`src/rtl/seq_detect_param_if.sv`:
```
// Serial pattern-detector bus: the upstream lane drives the control and data bits.
// Detection status flows back to the lane on the same interface.
interface seq_detect_param_if #(
  parameter int PAT_W = 4,
  parameter int CNT_W = 4
);
  logic             load;
  logic [PAT_W-1:0] pattern;
  logic             overlap;
  logic             in_valid;
  logic             in;
  logic             match;
  logic [CNT_W-1:0] out;
  logic             sat;
  logic             busy;

  modport master (
    output load, pattern, overlap, in_valid, in,
    input  match, out, sat, busy
  );

  modport slave (
    input  load, pattern, overlap, in_valid, in,
    output match, out, sat, busy
  );
endinterface

```
`src/rtl/seq_detect_param.sv`:
```
// MSB-first serial pattern detector with a loadable pattern and an overlap/non-overlap mode.
// It also keeps a saturating match counter. All outputs are registered.
module seq_detect_param #(
  parameter int PAT_W = 4,
  parameter int CNT_W = 4
) (
  input logic              clk,
  input logic              reset,
  seq_detect_param_if.slave bus
);

  localparam int FILL_W = $clog2(PAT_W + 1);
  localparam logic [FILL_W-1:0] FILL_FULL = FILL_W'(PAT_W);
  localparam logic [CNT_W-1:0]  CNT_MAX   = '1;

  typedef enum logic [1:0] {
    IDLE = 2'd0,
    RUN  = 2'd1,
    SAT  = 2'd2
  } state_t;

  state_t            state;
  logic [PAT_W-1:0]  pattern_reg;
  logic              mode_reg;
  logic [PAT_W-1:0]  history;
  logic [FILL_W-1:0] fill;
  logic [CNT_W-1:0]  cnt;
  logic              match_r;
  logic              sat_r;
  logic              busy_r;

  logic              accept;
  logic [PAT_W-1:0]  hist_nxt;
  logic [FILL_W-1:0] fill_nxt;
  logic              hit;
  logic [CNT_W-1:0]  cnt_inc;

  // A load in the same cycle takes priority, so that bit is dropped.
  always_comb begin
    accept   = bus.in_valid && !bus.load && (state != IDLE);
    hist_nxt = {history[PAT_W-2:0], bus.in};
    fill_nxt = (fill == FILL_FULL) ? fill : fill + 1'b1;
    hit      = accept && (fill_nxt == FILL_FULL) && (hist_nxt == pattern_reg);
    cnt_inc  = cnt + 1'b1;
  end

  always_ff @(posedge clk or posedge reset) begin
    if (reset) begin
      state       <= IDLE;
      pattern_reg <= '0;
      mode_reg    <= 1'b0;
      history     <= '0;
      fill        <= '0;
      cnt         <= '0;
      match_r     <= 1'b0;
      sat_r       <= 1'b0;
      busy_r      <= 1'b0;
    end else begin
      match_r <= 1'b0;
      if (bus.load) begin
        pattern_reg <= bus.pattern;
        mode_reg    <= bus.overlap;
        history     <= '0;
        fill        <= '0;
        cnt         <= '0;
        sat_r       <= 1'b0;
        busy_r      <= 1'b1;
        state       <= RUN;
      end else if (accept) begin
        history <= hist_nxt;
        // Non-overlap mode masks the stale history by emptying the fill count.
        fill    <= (hit && !mode_reg) ? '0 : fill_nxt;
        match_r <= hit;
        if (hit && state == RUN) begin
          cnt <= cnt_inc;
          if (cnt_inc == CNT_MAX) begin
            state <= SAT;
            sat_r <= 1'b1;
          end
        end
      end
    end
  end

  assign bus.match = match_r;
  assign bus.out   = cnt;
  assign bus.sat   = sat_r;
  assign bus.busy  = busy_r;

endmodule
```
`src/flat_wrapper.sv`:
```
// flat-port wrapper written by rule: the top's interface ports become plain ports
module seq_detect_param_flat 
#(
  parameter int PAT_W = 4,
  parameter int CNT_W = 4
)
  (clk, reset, bus_load, bus_pattern, bus_overlap, bus_in_valid, bus_in, bus_match, bus_out, bus_sat, bus_busy);
  seq_detect_param_if #(.PAT_W(PAT_W), .CNT_W(CNT_W)) bus_i ();
  input logic clk;
  input logic reset;
  input wire logic [$bits(bus_i.load)-1:0] bus_load;
  input wire logic [$bits(bus_i.pattern)-1:0] bus_pattern;
  input wire logic [$bits(bus_i.overlap)-1:0] bus_overlap;
  input wire logic [$bits(bus_i.in_valid)-1:0] bus_in_valid;
  input wire logic [$bits(bus_i.in)-1:0] bus_in;
  output wire logic [$bits(bus_i.match)-1:0] bus_match;
  output wire logic [$bits(bus_i.out)-1:0] bus_out;
  output wire logic [$bits(bus_i.sat)-1:0] bus_sat;
  output wire logic [$bits(bus_i.busy)-1:0] bus_busy;
  assign bus_i.load = bus_load;
  assign bus_i.pattern = bus_pattern;
  assign bus_i.overlap = bus_overlap;
  assign bus_i.in_valid = bus_in_valid;
  assign bus_i.in = bus_in;
  assign bus_match = bus_i.match;
  assign bus_out = bus_i.out;
  assign bus_sat = bus_i.sat;
  assign bus_busy = bus_i.busy;
  seq_detect_param #(.PAT_W(PAT_W), .CNT_W(CNT_W)) u_core (.clk(clk), .reset(reset), .bus(bus_i));
endmodule
```
`config.mk`:
```
export PLATFORM = asap7
export DESIGN_NAME = seq_detect_param_flat
export DESIGN_NICKNAME = d
export VERILOG_FILES = /design/src/rtl/seq_detect_param_if.sv /design/src/rtl/seq_detect_param.sv /design/src/flat_wrapper.sv
export SDC_FILE = /design/constraint.sdc
export NUM_CORES = 1
export LEC_CHECK = 0
export ABC_AREA = 1
export BUFFER_PORTS_ARGS = -buffer_cell BUFx4_ASAP7_75t_R
export CAP_MARGIN = 20
export CORE_ASPECT_RATIO = 0.6
export CORE_UTILIZATION = 40
export CORNER = BC
export DETAILED_ROUTE_END_ITERATION = 16
export GPL_ROUTABILITY_DRIVEN = 0
export GPL_TIMING_DRIVEN = 0
export HOLD_SLACK_MARGIN = 2.0
export SLEW_MARGIN = 0
export SYNTH_ARGS = -nofsm -noshare
export SYNTH_HDL_FRONTEND = slang
export SYNTH_SLANG_ARGS = --single-unit
```
`constraint.sdc`:
```
# times in ps, capacitances in fF
create_clock -name clk -period 260 [get_ports clk]
set_input_delay 65 -clock clk [delete_from_list [all_inputs] [get_ports clk]]
set_output_delay 65 -clock clk [all_outputs]
set_load 5 [all_outputs]
```
# After elaboration in Yosys (flattened, before gate mapping)
# Cells that the tools add are included.
[word_totals]
ff_bits = 20
latchBits = 0
ram_bits = 0
rom_bits = 0
in_bits = 10
output_inout_bits = 7
mem_count = 0
[op_classes]
n_addsub = 2
multipliers = 0
div_mod_pow = 0
order_cmp = 0
eq_ne = 5
shifts = 0
mux = 19
bitwise_logic = 0
n_reduce_logical = 14
[op_table]
columns = ["cell", "count"]
rows = [
  ["two-way mux 3 bit", 6],
  ["two-way mux 4 bit", 3],
  ["two-way mux 2 bit", 4],
  ["nonzero test 2 bit", 4],
  ["equality test 3 bit, second input constant", 2],
  ["logical AND 1 bit", 6],
  ["two-way mux 1 bit", 6],
  ["adder 4 x 1 -> 4 bit, second input constant", 1],
  ["equality test 4 bit", 1],
  ["equality test 4 bit, second input constant", 1],
  ["adder 3 x 1 -> 3 bit, second input constant", 1],
  ["AND reduction 3 bit", 1],
  ["equality test 2 x 1 -> 1 bit, second input constant", 1],
  ["logical NOT 1 bit", 2],
  ["AND reduction 2 bit", 1],
]

# Depth between registers and ports, before layout
[depth]
word_depth = 9
mapped_depth = 9
depth_no_buf = 8

# Worst setup path before layout
# No wires, ideal clock.
[synth_path]
kind = "input port to flip-flop"
from = "input port bus_load"
to = "register u_core.state[0]"
t_arrival_ps = 175.4
required_ps = 244.7
slack_ps = 69.3
cell_stages = 9
n_path_buf = 1
cell_sequence = "BUFx6f > INVx8 > NAND2x2 > NOR2x2 > NAND2x2 > NOR2x2 > NAND3x2 > NOR2x1 > OAI21x1"
[synth_via]
elab_chain_len = 8
elab_cells_between_ends = 11
classes_between = "mux (1); reduce/logical (10)"
[synth_lines]
columns = ["item", "line_no", "source"]
rows = [
  ["start, declared", "flat_wrapper.sv:11", "input wire logic [$bits(bus_i.load)-1:0] bus_load;"],
  ["logical NOT 1 bit", "seq_detect_param.sv:40", "accept = bus.in_valid && !bus.load && (state != IDLE);"],
  ["logical AND 1 bit (2 in series)", "seq_detect_param.sv:40", ""],
  ["logical AND 1 bit (2 in series)", "seq_detect_param.sv:43", "hit = accept && (fill_nxt == FILL_FULL) && (hist_nxt == pattern_reg);"],
  ["logical AND 1 bit", "seq_detect_param.sv:74", "if (hit && state == RUN) begin"],
  ["nonzero test 2 bit (no source line)", "--", ""],
  ["AND reduction 3 bit (no source line)", "--", ""],
  ["end signal, assigned", "seq_detect_param.sv:49", "state <= IDLE;"],
  ["end signal, assigned", "seq_detect_param.sv:68", "state <= RUN;"],
  ["end signal, assigned", "seq_detect_param.sv:77", "state <= SAT;"],
  ["end, declared", "seq_detect_param.sv:22", "state_t state;"],
]
# Parallel ways exist; a longest one is shown, timed or not.
# A chain may end at the register's enable or synchronous reset.

# Worst setup path after layout
[layout_path]
from = "register u_core.cnt[0], in the netlist u_core.bus.out[0]"
to = "output port bus_out[0]"
[layout_lines]
columns = ["item", "line_no", "source"]
rows = [
  ["start, declared", "seq_detect_param.sv:27", "logic [CNT_W-1:0] cnt;"],
  ["start signal, assigned", "seq_detect_param.sv:75", "cnt <= cnt_inc;"],
  ["end, declared", "flat_wrapper.sv:17", "output wire logic [$bits(bus_i.out)-1:0] bus_out;"],
]
# No word-level cell between the ends.

==> impl_metrics.env <==
export IMPL_postCtsSetupRepairBufs=0
export IMPL_min_path_type="reg -> reg"
export IMPL_synth_cell_types=25
export IMPL_cts_made_buffers=3
export IMPL_grt_pass1_vias=995
export IMPL_die_area_um2=72.4
export IMPL_grt_max_degree=20
export IMPL_tns_ps=0
export IMPL_vias=1024
export IMPL_peakVddDrop_mv=3.39
export IMPL_hold_end="u_core.bus.busy"
export IMPL_synth_top_area_cell="DFFASRHQNx1"
export IMPL_yosysTopAreaCellShare=0.431
export IMPL_tritoncts="done"
export IMPL_synth_area_leaders="DFFASRHQNx1 (43%), NOR2x1 (9.4%), INVx1 (5.0%), NAND3x1 (4.8%), OAI21x1 (4.2%)"
export IMPL_finalNetCount=159
export IMPL_maxSlewViolCount=0
export IMPL_insertion_delay_ps=34
export IMPL_htreeDepth=1
export IMPL_fin_crit_sh=0.786
export IMPL_worstReg2RegStart="u_core.fill[0]"
export IMPL_yosys_most_used_dff="DFFASRHQNx1"
export IMPL_synth_async_sr_flop_share=1.00
export IMPL_ctsResizeCount=0
export IMPL_worstPathArrival_ps=139
export IMPL_seq_area_frac_synth=0.431
export IMPL_ant_nets=0
export IMPL_syn_avg_cell_area_um2=0.150
export IMPL_hp_start="u_core.bus.busy"
export IMPL_hpwl_um=209
export IMPL_antennaDiodeCount=0
export IMPL_die_x_um=10.3
export IMPL_post_route_util=0.507
export IMPL_rr_endpoint="u_core.bus.out[1]"
export IMPL_critical_path_startpoint_type="flip-flop"
export IMPL_area_delta_synth_final_pct=21.9
export IMPL_yosysWarnings=1
export IMPL_drive_gt1_frac=0.284
export IMPL_cp_slowest_cell="DFFASRHQNx1"
export IMPL_cp_required_ps=195
export IMPL_initial_utilization=0.416
export IMPL_drtIter0Drc=19
export IMPL_rsz0062_at_grt="false"
export IMPL_finalSetupViolCount=0
export IMPL_drt_vias_per_instance=5.57
export IMPL_finClkSkew_ps=3.36
export IMPL_worst_pin_slew_ps=120
export IMPL_r2r_cells=7
export IMPL_r2r_slack_ps=73
export IMPL_crit_chain="INVx1 -> BUFx4"
export IMPL_path_class="reg -> out"
export IMPL_maxCapViolCount=0
export IMPL_crit_path_end_kind="output port"
export IMPL_p_per_area_mw_per_mm2=11700
export IMPL_grt_overflow_total=0
export IMPL_critPathMaxFanout=4
export IMPL_path_clk_slew_ps=25
export IMPL_crit_path_max_incr_delay_ps=57
export IMPL_fillers=225
export IMPL_num_io_pins=17
export IMPL_hold_viol=0
export IMPL_wire_per_inst_um=1.42
export IMPL_status="completed"
export IMPL_routed_wl_um=262
export IMPL_grt_use_total=0.0475
export IMPL_clockBufferDepth=2
export IMPL_drt_pass1_iterations=2
export IMPL_ys_seq_elements=19
export IMPL_relSlewSlack=0.623
export IMPL_hold_buffers=0
export IMPL_cts_root_buf="BUFx2"
export IMPL_synthTopCellsByCount="DFFASRHQNx1 (19), INVx1 (19), NOR2x1 (18)"
export IMPL_clkSinkCount=19
export IMPL_fp_coreArea_um2=40.2
export IMPL_whs_path_depth=1
export IMPL_fin_crit_ps=204
export IMPL_numPortBuffers=15
export IMPL_drc=0
export IMPL_total_leakage_power_nw=9.78
export IMPL_syn_inst=111
export IMPL_syn_area_um2=16.7
export IMPL_rows=18
export IMPL_fmax_mhz=4890
export IMPL_grt_pass1_wl_um=442
export IMPL_chipHeight_um=7.00
-- logic make-up (layout without fill, tap and decap cells) --
kind of cell | after synthesis | after routing | share of synthesized area
compound gates | 22 | 22 | 0.148
xor+xnor | 8 | 8 | 0.0769
buf+inv | 22 | 41 | 0.0716
flops | 19 | 19 | 0.431
other cells | 1 | 19 | 0.00262
simple gates | 39 | 39 | 0.269
-- stage by stage --
step	total power [mW]	hold slack, ps	cells	setup WS [ps]	area, um2
after global routing	0.246	39.1	184	52.4	20.4
after detailed placement	0.185	37.3	180	58.7	20.1
after CTS	0.239	37.9	184	56.2	20.4
final	0.237	37.9	184	55.7	20.4
after floorplan	0.174	36.0	129	69.3	17.5
after global placement	0.184	37.2	180	59.5	20.1
-- worst max path at each step --
stage / cells past startpoint / slack (ps) / end / from
after floorplan: 9 / 69 / u_core.state[0] / bus_load
after CTS: 2 / 56 / bus_out[0] / u_core.bus.out[0]
after global routing: 2 / 52 / bus_out[0] / u_core.bus.out[0]
after detailed placement: 9 / 59 / u_core.bus.out[1] / bus_load
final: 2 / 56 / bus_out[0] / u_core.bus.out[0]
after global placement: 9 / 59 / u_core.state[0] / bus_load
-- layout make-up --
class	instances	area, um2	share of cell area
plain buffers	2	0.219	0.0107
clock buffers	4	0.292	0.0143
inverters	20	0.977	0.0480
multi-input cells	69	8.25	0.405
flip-flops and latches	19	7.20	0.354
well taps	36	1.05	0.0516
tie cells	19	0.831	0.0408
repair buffers	15	1.53	0.0752
-- placed cells by master, fill, tap and decap left out --
cell type	instances
NAND2x1	4
AND3x1	2
XNOR2x2	4
XOR2x2	4
OA21x2	3
NOR2x2	3
AOI22x1	1
INVx8	1
OAI21x1	6
AO21x1	6
AOI21x1	1
BUFx2	5
NAND3x1	5
DFFASRHQNx1	19
BUFx4	15
AND2x2	2
NOR2x1	18
TIEHIx1	19
BUFx6f	1
INVx1	19
NAND3x2	1
NOR3x2	1
OAI22x1	2
NAND2x2	2
AO22x1	3
AND4x1	1
-- worst max-delay path, delay by kind of cell, from the launching register on --
family                 cells  cell delay (ps)
buffers and inverters      2               47
flip-flops                 1               57
-- power by group --
part | internal [mW] | switching, mW
Clock | 0.0206 | 0.0343
Combinational | 0.0359 | 0.0451
Sequential | 0.0884 | 0.0130
Total | 0.145 | 0.0923
-- metal layers --
layer  up-vias  wire, um  GRT usage
M6           0         0          0
M3          46       115     0.0858
M2         565       120      0.113
M1         401         -          -
M7           -         0          0
M5           0         6     0.0114
M4          12        19     0.0236
Note: power is estimated with default switching activity, not from simulation.
